--- src/rtl/pong_gamepad_reader_if.sv ---
`default_nettype none
// ============================================================================
//  Module   : pong_gamepad_reader_if
//  Purpose  : Bundles the serial pad link (shared latch/clock, one data line
//             per pad) with the parallel button words and the frame strobe
//             handed to the pong game logic.
//  Revision : 1.0  initial release
// ============================================================================
interface pong_gamepad_reader_if #(
  parameter int NUM_BITS = 16
);
  // Pad-side serial link
  logic                pad_latch;
  logic                pad_clk;
  logic                pad_data_p1;
  logic                pad_data_p2;
  // Game-side parallel results
  logic [NUM_BITS-1:0] buttons_p1;
  logic [NUM_BITS-1:0] buttons_p2;
  logic                frame_valid;

  // The reader drives the pads and the game, and listens to the data lines
  modport master (
    output pad_latch,
    output pad_clk,
    input  pad_data_p1,
    input  pad_data_p2,
    output buttons_p1,
    output buttons_p2,
    output frame_valid
  );

  // Pads and game logic see the mirror image
  modport slave (
    input  pad_latch,
    input  pad_clk,
    output pad_data_p1,
    output pad_data_p2,
    input  buttons_p1,
    input  buttons_p2,
    input  frame_valid
  );
endinterface
`default_nettype wire

--- src/rtl/pong_gamepad_reader.sv ---
`default_nettype none
// ============================================================================
//  Module   : pong_gamepad_reader
//  Purpose  : Polls two SNES-style serial gamepads on a fixed poll period and
//             presents active-high parallel button words plus a one-cycle
//             frame_valid strobe to the pong game logic.
//  Options  : GAMEPAD_DEBOUNCE_EN - when defined, a frame is only committed
//             if both players' raw words match the previous frame's words.
//  Revision : 1.0  initial release
// ============================================================================
module pong_gamepad_reader #(
  parameter int CLK_DIV     = 4,       // system cycles per pad_clk half-period (>=2)
  parameter int NUM_BITS    = 16,      // bits shifted per frame (>=3)
  parameter int POLL_PERIOD = 420000   // cycles between frame starts
) (
  input  wire logic             clk,
  input  wire logic             rst_n,
  input  wire logic             en,
  pong_gamepad_reader_if.master bus
);

  localparam int c_POLL_W = (POLL_PERIOD > 1) ? $clog2(POLL_PERIOD) : 1;
  localparam int c_TMR_W  = $clog2(2 * CLK_DIV);
  localparam int c_BIT_W  = $clog2(NUM_BITS);

  localparam logic [c_POLL_W-1:0] c_POLL_LAST  = c_POLL_W'(POLL_PERIOD - 1);
  localparam logic [c_TMR_W-1:0]  c_LATCH_LAST = c_TMR_W'(2 * CLK_DIV - 1);
  localparam logic [c_TMR_W-1:0]  c_HALF_LAST  = c_TMR_W'(CLK_DIV - 1);
  localparam logic [c_BIT_W-1:0]  c_BIT_LAST   = c_BIT_W'(NUM_BITS - 1);

  typedef enum logic [2:0] {
    ST_IDLE     = 3'd0,
    ST_LATCH    = 3'd1,
    ST_SHIFT_LO = 3'd2,
    ST_SHIFT_HI = 3'd3,
    ST_DONE     = 3'd4
  } state_t;

  state_t              r_state;
  state_t              w_state_nxt;
  logic                w_sample;
  logic                w_commit;
  logic                w_accept;

  logic [c_POLL_W-1:0] r_poll_cnt;
  logic [c_TMR_W-1:0]  r_tmr;
  logic [c_BIT_W-1:0]  r_bit_cnt;

  logic [1:0]          r_sync_p1;
  logic [1:0]          r_sync_p2;
  logic                w_data_p1;
  logic                w_data_p2;

  // Only NUM_BITS-1 bits are stored: the final bit is taken straight from the
  // synchronizer at commit time, so the word is complete on the DONE edge.
  logic [NUM_BITS-2:0] r_shift_p1;
  logic [NUM_BITS-2:0] r_shift_p2;
  logic [NUM_BITS-1:0] w_raw_p1;
  logic [NUM_BITS-1:0] w_raw_p2;

  logic                r_pad_latch;
  logic                r_pad_clk;
  logic                r_frame_valid;
  logic [NUM_BITS-1:0] r_buttons_p1;
  logic [NUM_BITS-1:0] r_buttons_p2;

  assign w_data_p1 = r_sync_p1[1];
  assign w_data_p2 = r_sync_p2[1];

  // Pad lines are active-low; invert so a pressed button reads as 1
  assign w_raw_p1 = ~{w_data_p1, r_shift_p1};
  assign w_raw_p2 = ~{w_data_p2, r_shift_p2};

  // Two-flop synchronizers for the asynchronous pad data lines
  always_ff @(posedge clk or negedge rst_n) begin
    if (!rst_n) begin
      r_sync_p1 <= 2'b11;
      r_sync_p2 <= 2'b11;
    end else begin
      r_sync_p1 <= {r_sync_p1[0], bus.pad_data_p1};
      r_sync_p2 <= {r_sync_p2[0], bus.pad_data_p2};
    end
  end

  // Free-running poll counter; sets the frame cadence independent of en
  always_ff @(posedge clk or negedge rst_n) begin
    if (!rst_n) begin
      r_poll_cnt <= '0;
    end else if (r_poll_cnt == c_POLL_LAST) begin
      r_poll_cnt <= '0;
    end else begin
      r_poll_cnt <= r_poll_cnt + 1'b1;
    end
  end

  // FSM state register
  always_ff @(posedge clk or negedge rst_n) begin
    if (!rst_n) begin
      r_state <= ST_IDLE;
    end else begin
      r_state <= w_state_nxt;
    end
  end

  // Next-state decode plus the sample/commit strobes tied to phase ends
  always_comb begin
    w_state_nxt = r_state;
    w_sample    = 1'b0;
    w_commit    = 1'b0;
    case (r_state)
      ST_IDLE: begin
        if ((r_poll_cnt == '0) && en) begin
          w_state_nxt = ST_LATCH;
        end
      end
      ST_LATCH: begin
        if (r_tmr == c_LATCH_LAST) begin
          w_sample    = 1'b1;
          w_state_nxt = ST_SHIFT_LO;
        end
      end
      ST_SHIFT_LO: begin
        if (r_tmr == c_HALF_LAST) begin
          w_state_nxt = ST_SHIFT_HI;
        end
      end
      ST_SHIFT_HI: begin
        if (r_tmr == c_HALF_LAST) begin
          w_sample = 1'b1;
          if (r_bit_cnt == c_BIT_LAST) begin
            w_commit    = 1'b1;
            w_state_nxt = ST_DONE;
          end else begin
            w_state_nxt = ST_SHIFT_LO;
          end
        end
      end
      ST_DONE: begin
        w_state_nxt = ST_IDLE;
      end
      default: begin
        w_state_nxt = ST_IDLE;
      end
    endcase
  end

  // Phase timer restarts on every state change and is held at zero in IDLE
  always_ff @(posedge clk or negedge rst_n) begin
    if (!rst_n) begin
      r_tmr <= '0;
    end else if ((w_state_nxt != r_state) || (r_state == ST_IDLE)) begin
      r_tmr <= '0;
    end else begin
      r_tmr <= r_tmr + 1'b1;
    end
  end

  // Counts bits captured so far; back to zero once the frame commits
  always_ff @(posedge clk or negedge rst_n) begin
    if (!rst_n) begin
      r_bit_cnt <= '0;
    end else if (w_commit) begin
      r_bit_cnt <= '0;
    end else if (w_sample) begin
      r_bit_cnt <= r_bit_cnt + 1'b1;
    end
  end

  // Shift registers fill from the top so the first bit lands in bit 0
  always_ff @(posedge clk or negedge rst_n) begin
    if (!rst_n) begin
      r_shift_p1 <= '0;
      r_shift_p2 <= '0;
    end else if (w_sample) begin
      r_shift_p1 <= {w_data_p1, r_shift_p1[NUM_BITS-2:1]};
      r_shift_p2 <= {w_data_p2, r_shift_p2[NUM_BITS-2:1]};
    end
  end

`ifdef GAMEPAD_DEBOUNCE_EN
  logic [NUM_BITS-1:0] r_prev_p1;
  logic [NUM_BITS-1:0] r_prev_p2;

  // Remember every frame's raw words so the next frame can be compared
  always_ff @(posedge clk or negedge rst_n) begin
    if (!rst_n) begin
      r_prev_p1 <= '0;
      r_prev_p2 <= '0;
    end else if (w_commit) begin
      r_prev_p1 <= w_raw_p1;
      r_prev_p2 <= w_raw_p2;
    end
  end

  assign w_accept = (w_raw_p1 == r_prev_p1) && (w_raw_p2 == r_prev_p2);
`else
  assign w_accept = 1'b1;
`endif

  // Pad strobes are registered copies of the next-state decode so they
  // change only on clock edges and line up exactly with the FSM phases
  always_ff @(posedge clk or negedge rst_n) begin
    if (!rst_n) begin
      r_pad_latch <= 1'b0;
      r_pad_clk   <= 1'b1;
    end else begin
      r_pad_latch <= (w_state_nxt == ST_LATCH);
      r_pad_clk   <= (w_state_nxt != ST_SHIFT_LO);
    end
  end

  // Commit on entry to DONE so frame_valid and the new words appear in DONE
  always_ff @(posedge clk or negedge rst_n) begin
    if (!rst_n) begin
      r_frame_valid <= 1'b0;
      r_buttons_p1  <= '0;
      r_buttons_p2  <= '0;
    end else begin
      r_frame_valid <= w_commit && w_accept;
      if (w_commit && w_accept) begin
        r_buttons_p1 <= w_raw_p1;
        r_buttons_p2 <= w_raw_p2;
      end
    end
  end

  assign bus.pad_latch   = r_pad_latch;
  assign bus.pad_clk     = r_pad_clk;
  assign bus.frame_valid = r_frame_valid;
  assign bus.buttons_p1  = r_buttons_p1;
  assign bus.buttons_p2  = r_buttons_p2;

endmodule
`default_nettype wire
--- src/flat_wrapper.sv ---
// flat-port wrapper written by rule: the top's interface ports become plain ports
module pong_gamepad_reader_flat 
#(
  parameter int CLK_DIV     = 4,                                                     
  parameter int NUM_BITS    = 16,                                     
  parameter int POLL_PERIOD = 420000                                 
)
  (clk, rst_n, en, bus_pad_latch, bus_pad_clk, bus_pad_data_p1, bus_pad_data_p2, bus_buttons_p1, bus_buttons_p2, bus_frame_valid);
  pong_gamepad_reader_if #(.NUM_BITS(NUM_BITS)) bus_i ();
  input  wire logic clk;
  input  wire logic rst_n;
  input  wire logic en;
  output wire logic [$bits(bus_i.pad_latch)-1:0] bus_pad_latch;
  output wire logic [$bits(bus_i.pad_clk)-1:0] bus_pad_clk;
  input wire logic [$bits(bus_i.pad_data_p1)-1:0] bus_pad_data_p1;
  input wire logic [$bits(bus_i.pad_data_p2)-1:0] bus_pad_data_p2;
  output wire logic [$bits(bus_i.buttons_p1)-1:0] bus_buttons_p1;
  output wire logic [$bits(bus_i.buttons_p2)-1:0] bus_buttons_p2;
  output wire logic [$bits(bus_i.frame_valid)-1:0] bus_frame_valid;
  assign bus_pad_latch = bus_i.pad_latch;
  assign bus_pad_clk = bus_i.pad_clk;
  assign bus_i.pad_data_p1 = bus_pad_data_p1;
  assign bus_i.pad_data_p2 = bus_pad_data_p2;
  assign bus_buttons_p1 = bus_i.buttons_p1;
  assign bus_buttons_p2 = bus_i.buttons_p2;
  assign bus_frame_valid = bus_i.frame_valid;
  pong_gamepad_reader #(.CLK_DIV(CLK_DIV), .NUM_BITS(NUM_BITS), .POLL_PERIOD(POLL_PERIOD)) u_core (.clk(clk), .rst_n(rst_n), .en(en), .bus(bus_i));
endmodule
--- config.mk ---
export PLATFORM = asap7
export DESIGN_NAME = pong_gamepad_reader_flat
export DESIGN_NICKNAME = d
export VERILOG_FILES = /design/src/rtl/pong_gamepad_reader_if.sv /design/src/rtl/pong_gamepad_reader.sv /design/src/flat_wrapper.sv
export SDC_FILE = /design/constraint.sdc
export NUM_CORES = 1
export LEC_CHECK = 0
export ABC_AREA = 1
export BUFFER_PORTS_ARGS = -buffer_cell BUFx2_ASAP7_75t_R
export CAP_MARGIN = 20
export CORE_MARGIN = 1.5
export CORE_UTILIZATION = 35
export CORNER = TC
export DETAILED_ROUTE_END_ITERATION = 7
export SLEW_MARGIN = 10
export SYNTH_ARGS = -nofsm -noshare
export SYNTH_HDL_FRONTEND = slang
export SYNTH_SLANG_ARGS = --single-unit
--- constraint.sdc ---
# times in ps, capacitances in fF
create_clock -name clk -period 298 [get_ports clk]
set_input_delay 14.9 -clock clk [delete_from_list [all_inputs] [get_ports clk]]
set_output_delay 14.9 -clock clk [all_outputs]
set_load 10 [all_outputs]
==> results of run 1 <==
-- power breakdown --
part	total, mW	internal (mW)	switching (mW)
logic	0.0279	0.00770	0.0201
registers	0.236	0.233	0.00267
clock network	0.225	0.0839	0.141
total	0.488	0.325	0.164
-- worst reg2reg max path, stage delays in order, from the launching register on --
cell	delay (ps)
DFFASRHQNx1	84
NAND2x2	30
NOR2x1	21
AND2x4	30
NOR2x2	17
BUFx3	45
OA21x2	40
-- worst paths after layout --
kind	start	end	slack [ps]	cells after the start
max	u_core.bus.frame_valid	u_core.r_shift_p1[7]	15	6
min	bus_pad_data_p2	u_core.r_sync_p2[0]	11	5
min in group asynchronous	rst_n	u_core.bus.buttons_p2[14]	12	5
min reg2reg	u_core.r_sync_p1[0]	u_core.r_sync_p1[1]	46	1
max in group asynchronous	rst_n	u_core.bus.buttons_p1[9]	207	5
max reg2reg	u_core.bus.frame_valid	u_core.r_shift_p1[7]	15	6
-- registers in the layout (all words and copies together), names as in the netlist --
name and flops:
u_core.r_shift_p2 15, u_core.r_state 2, u_core.r_bit_cnt 4, u_core.r_poll_cnt 19, u_core.bus.pad_latch 1, u_core.r_sync_p2 2
u_core.r_shift_p1 15, u_core.bus.buttons_p1 16, u_core.bus.frame_valid 1, u_core.bus.pad_clk 1, u_core.r_sync_p1 2, u_core.r_tmr 3
u_core.bus.buttons_p2 16
-- what timing repair did --
item,in CTS,in global routing
setup buffers,0,0
hold endpoints to repair,43,0
hold buffers,14,0
setup endpoints to repair,0,0
-- stage by stage --
| step | area [sq um] | setup WS, ps | utilization, % | cells | power [mW] |
|---|---|---|---|---|---|
| final | 80.9 | 14.7 | 42.2 | 711 | 0.488 |
| after floorplan | 72.7 | 32.9 | - | 541 | 0.257 |
| after global routing | 80.9 | 3.32 | 42.2 | 711 | 0.506 |
| after detailed placement | 77.7 | 20.6 | 40.5 | 681 | 0.268 |
| after CTS | 80.9 | 15.3 | 42.2 | 711 | 0.493 |
| after global placement | 77.7 | 27.4 | 40.5 | 681 | 0.268 |
-- routing by layer --
layer	global-route usage (%)	vias up	part of all wire, %
M5	1.70	0	3.0
M6	0	0	0
M2	12.0	2357	42
M1	-	1613	-
M7	0	-	0
M4	1.69	35	6.6
M3	10.2	161	48
-- layout make-up --
class                      count  area share, %
clock inverter                 5           1.21
sequential                    97           45.5
tap                          102           3.68
inverter                      76           4.27
clock buffer                  11           1.48
timing repair buffer          72           6.92
tie                           97           5.25
multi-input combinational    251           31.7
-- Yosys cell counts --
master and n:
AO21x2 35, AND2x2 3, OR4x1 4, INVx2 4, NAND3x1 4, BUFx3 4
XOR2x2 13, AND4x1 4, AND2x4 2, NOR2x2 4, OR3x1 6, AO21x1 15
AOI21x1 1, NOR3x1 6, NAND2x1 43, BUFx2 9, AOI211x1 1, BUFx4f 1
DFFASRHQNx1 97, AND4x2 1, AND3x4 1, INVx6 1, OA21x2 13, BUFx6f 1
NOR2x1 40, NAND2x2 3, TIEHIx1 1, AND3x1 40, XNOR2x2 2, BUFx12f 5
OAI21x1 10, INVx1 71
-- cell families (layout without fill, tap and decap cells) --
logic type | after synthesis | in the layout | share of synthesized area (%)
DFF | 97 | 97 | 53.7
AOI/OAI and AO/OA | 75 | 75 | 11.2
buffers and inverters | 96 | 164 | 8.81
other | 1 | 97 | 0.0638
xor gates and xnor gates | 15 | 15 | 3.51
and+or+nand+nor | 161 | 161 | 22.8
==> out/qor.csv, run 1 <==
stage;metric;value;unit
routing;wire length on M3;561;um
setup_path;arrival time worst endpoint;333;ps
setup_path;CP Max Fanout;24;
power_and_ir_drop;leak pwr;60.5;nW
finish;commonest cells after routing, fill and taps aside;DFFASRHQNx1 (97), TIEHIx1 (97), INVx1 (71);
routing;wire length on M4;77;um
die;Top Ports;40;
timing;RSZ-0062 raised after global routing;no;
timing;f_max;3.53;GHz
logic_synthesis;Synth Instances;445;
timing;Worst Tran Pin Value;165;ps
die;Chip Height;17.0;um
die;core area;192;sq um
place;HPWL Detailed;824;um
finish;layout cell share with drive strength beyond 1;27.9;%
routing;ANT nets after route;0;
power_and_ir_drop;pwr dens;6040;nW/um^2
grt;grt ovf;0;
grt;largest net degree at the start of global routing;36;
grt;first-pass GRT wire length;1930;um
clock_tree;Num CTS Buffers;9;
routing;DR vias/cell;5.86;
timing;min cycle time layout;283;ps
timing;clock skew;4.96;ps
clock_tree;CTS max path bufs;2;
finish;antenna cells;0;
setup_path;slowest cell on the critical path;DFFASRHQNx1;
setup_path;Worst setup EP type;flop;
logic_synthesis;Seq/Total Area, Yosys;53.7;%
setup_path;CP bufs+invs;1;
run;Max Cap Viol;0;
clock_tree;TritonCTS Sinks;97;
logic_synthesis;synthesized cell area;68.5;sq um
die;Die ar.;289;sq um
logic_synthesis;yosys warns;1;
setup_path;CP max stage delay;84;ps
routing;drt drc;0;
die;Starting Density;35.7;%
place;Final GP Congestion;0.530;
timing;WHS;11.2;ps
routing;DRT M2 WL;489;um
run_status;status;complete, no violations;
setup_path;CP required;348;ps
logic_synthesis;post-synth top area share;53.7;%
routing;routed wire length;1160;um
logic_synthesis;area leader, netlist;DFFASRHQNx1;
die;FP Rows;51;
clock_tree;CTS clk-pin slew, worst paths;30;ps
setup_path;CP Launch Type;flop;
timing;final-report hold violation count;0;
timing;final setup fails;0;
finish;P&R area growth vs syn;18.0;%
clock_tree;H-tree lvl count;3;
routing;Initial DRC Count;58;
grt;vias in the first global route;3932;
finish;multi-input logic area;25.7;sq um
clock_tree;Worst-Skew Late Latency;67;ps
die;Die Wd;17.0;um
logic_synthesis;syn avg cell area;0.154;sq um
clock_tree;Post-CTS Resized;0;
setup_path;CP Cell Sequence;NAND2x2 > NOR2x1 > AND2x4 > NOR2x2 > BUFx3 > OA21x2;
finish;Final nets;609;
routing;total vias in the final route;4166;
routing;DR pass1 iterations;2;
setup_path;family with the most delay on the worst path;simple AND/OR/NAND/NOR gates;
timing;setup tns final;0;ps
finish;filler instances;938;
logic_synthesis;main area contributors after synthesis;DFFASRHQNx1 (54%), NAND2x1 (5.5%), AO21x2 (5.2%);
routing;DR WL/cell;1.64;um
clock_tree;CTS tree;built;
logic_synthesis;flops & latches, synth;97;
timing;Max transition margin;48.5;%
place;Buffers on Ports;39;
setup_path;critical path class;flop to flop;
hold_path;Worst Hold Class;primary input to flop;
logic_synthesis;Cell variety after synth;32;
grt;GRT Total Usage;5.21;%
clock_tree;clk root buf;BUFx4;
timing;Slew Viols, Final;0;
timing;fin crit share;95.1;%
finish;register area;36.8;sq um
power_and_ir_drop;Max IR drop VDD;1.88;mV
(Power assumes the default switching activity.)
==> inputs of run 2 (changes only) <==
==> constraint.sdc (replaced) <==
# times in ps, capacitances in fF
create_clock -name clk -period 320 [get_ports clk]
set_input_delay 32 -clock clk [delete_from_list [all_inputs] [get_ports clk]]
set_output_delay 32 -clock clk [all_outputs]
set_load 10 [all_outputs]
==> out/qor.csv, run 2 (synthesized netlist as in run 1, its figures left out) <==
stage;metric;value;unit
setup_path;critical path depth;8;
clock_tree;Post-CTS Setup Inserts;0;
setup_path;CP bufs+invs;2;
power_and_ir_drop;Overall Power;460;uW
clock_tree;CTS max path bufs;2;
die;core area;192;sq um
clock_tree;# hold bufs at CTS;9;
finish;Final nets;594;
setup_path;CP Max Fanout;27;
clock_tree;Post-CTS Resized;0;
power_and_ir_drop;Max IR drop VDD;1.88;mV
hold_path;Worst Hold Class;primary input to async pin;
run;Max Cap Viol;0;
finish;fin area;80.0;sq um
power_and_ir_drop;leak pwr;58.4;nW
setup_path;CP max stage delay;77;ps
finish;layout cell share with drive strength beyond 1;26.1;%
clock_tree;CTS tree;built;
timing;Slew Viols, Final;0;
timing;Worst Tran Pin Value;128;ps
grt;GRT Total Usage;4.96;%
timing;setup tns final;0;ps
finish;commonest cells after routing, fill and taps aside;DFFASRHQNx1 (97), TIEHIx1 (97), INVx1 (71);
grt;vias in the first global route;3866;
finish;filler instances;932;
grt;grt ovf;0;
place;Final GP Congestion;0.545;
place;HPWL Detailed;802;um
timing;final-report hold violation count;0;
setup_path;R2R setup slack;12;ps
grt;routing usage on M2;11.3;%
routing;total vias in the final route;4052;
clock_tree;Num CTS Buffers;9;
run_status;status;complete, no violations;
finish;antenna cells;0;
finish;P&R area growth vs syn;16.7;%
timing;final setup fails;0;
setup_path;arrival time worst endpoint;360;ps
timing;RSZ-0062 raised after global routing;no;
setup_path;CP Cell Sequence;INVx2 > NAND2x2 > NOR2x1 > AND2x4 > NOR2x2 > BUFx3 > NAND2x1 > OA21x2;
timing;fin crit share;96.1;%
setup_path;Worst setup EP type;flop;
grt;busiest grt layer;M2;
routing;drt drc;0;
place;Buffers on Ports;39;
setup_path;family with the most delay on the worst path;simple AND/OR/NAND/NOR gates;
grt;GR Layer Usage M4;1.60;%
clock_tree;H-tree lvl count;3;
setup_path;CP Launch Type;flop;
timing;WHS;7.46;ps
routing;routed wire length;1120;um
grt;first-pass GRT wire length;1870;um
clock_tree;clk root buf;BUFx4;
place;Placement Cell Area;76.9;sq um
routing;DR WL/cell;1.61;um
setup_path;slowest cell on the critical path;DFFASRHQNx1;
power_and_ir_drop;pwr dens;5750;nW/um^2
grt;largest net degree at the start of global routing;36;
die;Starting Density;35.7;%
timing;clock skew;5.77;ps
setup_path;CP required;372;ps
timing;min cycle time layout;308;ps
die;Die Wd;17.0;um
die;Die ar.;289;sq um
finish;Largest register FFs;19;
grt;GR Util M3;9.77;%
timing;Max transition margin;60.1;%
setup_path;critical path class;flop to flop;
clock_tree;CTS clk-pin slew, worst paths;33;ps
clock_tree;TritonCTS Sinks;97;
die;Chip Height;17.0;um
routing;Initial DRC Count;98;
timing;f_max;3.25;GHz
die;FP Rows;51;
routing;DR pass1 iterations;2;
setup_path;RR Startpoint;u_core.r_state[1];
die;Top Ports;40;
clock_tree;Worst-Skew Late Latency;68;ps
setup_path;Reg2Reg Depth;8;
routing;ANT nets after route;0;
setup_path;reg-to-reg endpoint;u_core.r_shift_p2[3];
finish;largest reg by FF count;u_core.r_poll_cnt;
routing;DR vias/cell;5.82;
[run 2: tightest hold or removal path, delay by kind of cell]
family / cells / cell delay (ps)
buffers and inverters: 3 / 75
[run 2: worst max-delay path by stage]
stage	from	end	slack (ps)
detailed placement	u_core.r_state[1]	u_core.r_shift_p2[3]	20
floorplan	u_core.bus.frame_valid	u_core.r_shift_p1[2]	55
CTS	u_core.r_state[1]	u_core.r_shift_p2[9]	14
global route	u_core.r_state[1]	u_core.r_shift_p2[11]	3
global placement	u_core.r_state[1]	u_core.r_shift_p2[3]	25
finish	u_core.r_state[1]	u_core.r_shift_p2[3]	12
[run 2: per-stage QoR]
| step | util (%) | setup WS [ps] | std cells |
|---|---|---|---|
| global placement | 40.1 | 24.6 | 671 |
| global route | 41.7 | 2.97 | 696 |
| CTS | 41.7 | 13.8 | 696 |
| finish | 41.7 | 12.4 | 696 |
| floorplan | - | 54.9 | 541 |
| detailed placement | 40.1 | 19.9 | 671 |
[run 2: final cells by class]
cell class	count	area, sq um	share of cell area, %
Multi-Input combinational cell	251	25.7	32.1
Clock inverter	6	1.33	1.66
Inverter	76	3.46	4.32
Sequential cell	97	36.8	46.0
Timing Repair Buffer	57	4.42	5.52
Clock buffer	10	1.12	1.40
Tie cell	97	4.24	5.30
Tap cell	102	2.97	3.72
[run 2: metal layers]
metal | part of all wire (%) | routed length (um)
M2 | 42 | 474
M3 | 48 | 542
M4 | 5.6 | 63
M5 | 3.3 | 37
M6 | 0 | 0
M7 | 0 | 0
[run 2: where the power goes]
group	total [mW]	internal [mW]	switching [mW]	leakage, nW
combinational	0.0246	0.00640	0.0182	41.4
sequential	0.219	0.217	0.00241	14.7
clock	0.216	0.0782	0.138	2.26
total	0.460	0.302	0.158	58.4
==> inputs of run 3 (changes only) <==
--- a/config.mk
+++ b/config.mk
@@ -8,10 +8,12 @@
 export ABC_AREA = 1
 export BUFFER_PORTS_ARGS = -buffer_cell BUFx2_ASAP7_75t_R
 export CAP_MARGIN = 20
+export CORE_ASPECT_RATIO = 0.75
 export CORE_MARGIN = 1.5
 export CORE_UTILIZATION = 35
 export CORNER = TC
 export DETAILED_ROUTE_END_ITERATION = 7
+export PLACE_DENSITY = 0.56
 export SLEW_MARGIN = 10
 export SYNTH_ARGS = -nofsm -noshare
 export SYNTH_HDL_FRONTEND = slang
==> out/qor.csv, run 3 (synthesized netlist as in run 1, its figures left out) <==
stage;metric;value;unit
place;placed instance count;657;
clock_tree;TritonCTS Sinks;97;
run;Max Cap Viol;0;
setup_path;Worst setup EP type;flop;
finish;Layout Cells excl Fill;683;
clock_tree;Num CTS Buffers;9;
grt;GRT Total Usage;5.07;%
setup_path;reg-to-reg endpoint;u_core.r_bit_cnt[1];
hold_path;Worst Hold Class;primary input to async pin;
power_and_ir_drop;leak pwr;58.7;nW
finish;P&R area growth vs syn;15.9;%
routing;DR pass1 iterations;3;
routing;DR WL/cell;1.71;um
clock_tree;Post-CTS Setup Inserts;0;
finish;filler instances;944;
finish;Final nets;595;
clock_tree;CTS clk-pin slew, worst paths;31;ps
finish;largest reg by FF count;u_core.r_poll_cnt;
setup_path;critical path class;flop to flop;
setup_path;R2R setup slack;30;ps
timing;Max transition margin;60.4;%
setup_path;arrival time worst endpoint;343;ps
timing;setup tns final;0;ps
grt;grt ovf;0;
finish;layout cell share with drive strength beyond 1;26.2;%
finish;antenna cells;0;
place;Final GP Congestion;0.529;
finish;commonest cells after routing, fill and taps aside;DFFASRHQNx1 (97), TIEHIx1 (97), INVx1 (71);
setup_path;CP Max Fanout;24;
setup_path;Reg2Reg Depth;8;
routing;DR vias/cell;6.05;
run_status;status;complete, no violations;
power_and_ir_drop;Max IR drop VDD;2.32;mV
timing;WHS;11.0;ps
die;Top Ports;40;
timing;f_max;3.44;GHz
routing;routed wire length;1170;um
setup_path;CP required;372;ps
setup_path;CP Launch Type;flop;
routing;ANT nets after route;0;
routing;Initial DRC Count;91;
die;Chip Height;15.1;um
clock_tree;clk root buf;BUFx4;
clock_tree;H-tree lvl count;3;
routing;total vias in the final route;4130;
place;HPWL Detailed;816;um
die;Die ar.;290;sq um
clock_tree;CTS max path bufs;2;
timing;RSZ-0062 raised after global routing;no;
place;Buffers on Ports;39;
finish;Largest register FFs;19;
die;FP Rows;44;
die;core area;191;sq um
grt;vias in the first global route;3873;
timing;final-report hold violation count;0;
die;Die Wd;19.2;um
timing;final setup fails;0;
power_and_ir_drop;pwr dens;5770;nW/um^2
routing;drt drc;0;
die;Starting Density;35.8;%
timing;Slew Viols, Final;0;
timing;min cycle time layout;290;ps
setup_path;RR Startpoint;u_core.r_state[1];
timing;Worst Tran Pin Value;127;ps
clock_tree;Worst-Skew Late Latency;68;ps
grt;first-pass GRT wire length;1900;um
timing;clock skew;5.95;ps
timing;fin crit share;90.8;%
clock_tree;CTS tree;built;
grt;largest net degree at the start of global routing;34;
## run 3: repair_timing
action / CTS / global route
hold buffers: 10 / 0
hold endpoints to repair: 36 / 0
gates resized for setup: 0 / 0
## run 3: cell type report
cell class	count	area, sq um	share of cell area (%)
Tap cell	88	2.57	3.23
Tie cell	97	4.24	5.34
Multi-Input combinational cell	251	25.7	32.3
Clock inverter	6	1.09	1.38
Clock buffer	10	1.09	1.38
Timing Repair Buffer	58	4.49	5.66
Sequential cell	97	36.8	46.3
Inverter	76	3.46	4.35
## run 3: worst max path at each step
| stage | start | end | slack (ps) |
|---|---|---|---|
| final | u_core.r_state[1] | u_core.r_bit_cnt[1] | 30 |
| after detailed placement | u_core.bus.frame_valid | u_core.r_bit_cnt[1] | 38 |
| after floorplan | u_core.bus.frame_valid | u_core.r_shift_p1[2] | 55 |
| after global routing | u_core.r_state[1] | u_core.r_bit_cnt[1] | 20 |
| after CTS | u_core.r_state[1] | u_core.r_bit_cnt[1] | 32 |
| after global placement | u_core.r_state[1] | u_core.r_bit_cnt[1] | 42 |
## run 3: power by group
part / total, mW / switching [mW] / internal (mW) / leakage, nW
Clock: 0.214 / 0.138 / 0.0760 / 2.24
Sequential: 0.219 / 0.00243 / 0.217 / 14.7
Combinational: 0.0244 / 0.0183 / 0.00610 / 41.7
Total: 0.458 / 0.159 / 0.299 / 58.7
## run 3: metal layers
layer	wire (um)	track usage, %	part of all wire, %
M5	36	1.58	3.1
M4	58	1.45	5.0
M3	548	9.45	47
M7	0	0	0
M2	523	12.4	45
M6	0	0	0
## run 3: worst max-delay path: stages, from the launching register on
cell,delay (ps)
DFFASRHQNx1,76
INVx2,17
NAND2x2,14
NOR2x1,19
AND2x4,34
NOR2x2,19
BUFx3,42
OA21x2,35
NOR2x1,10
## run 3: per-stage QoR
stage               power (mW)  util (%)  area, sq um  worst slack [ps]
detailed placement       0.249      40.0         76.5              38.3
global placement         0.249      40.0         76.5              41.6
floorplan                0.239         -         72.7              54.9
CTS                      0.465      41.5         79.4              32.2
finish                   0.458      41.5         79.4              29.5
global route             0.476      41.5         79.4              20.2
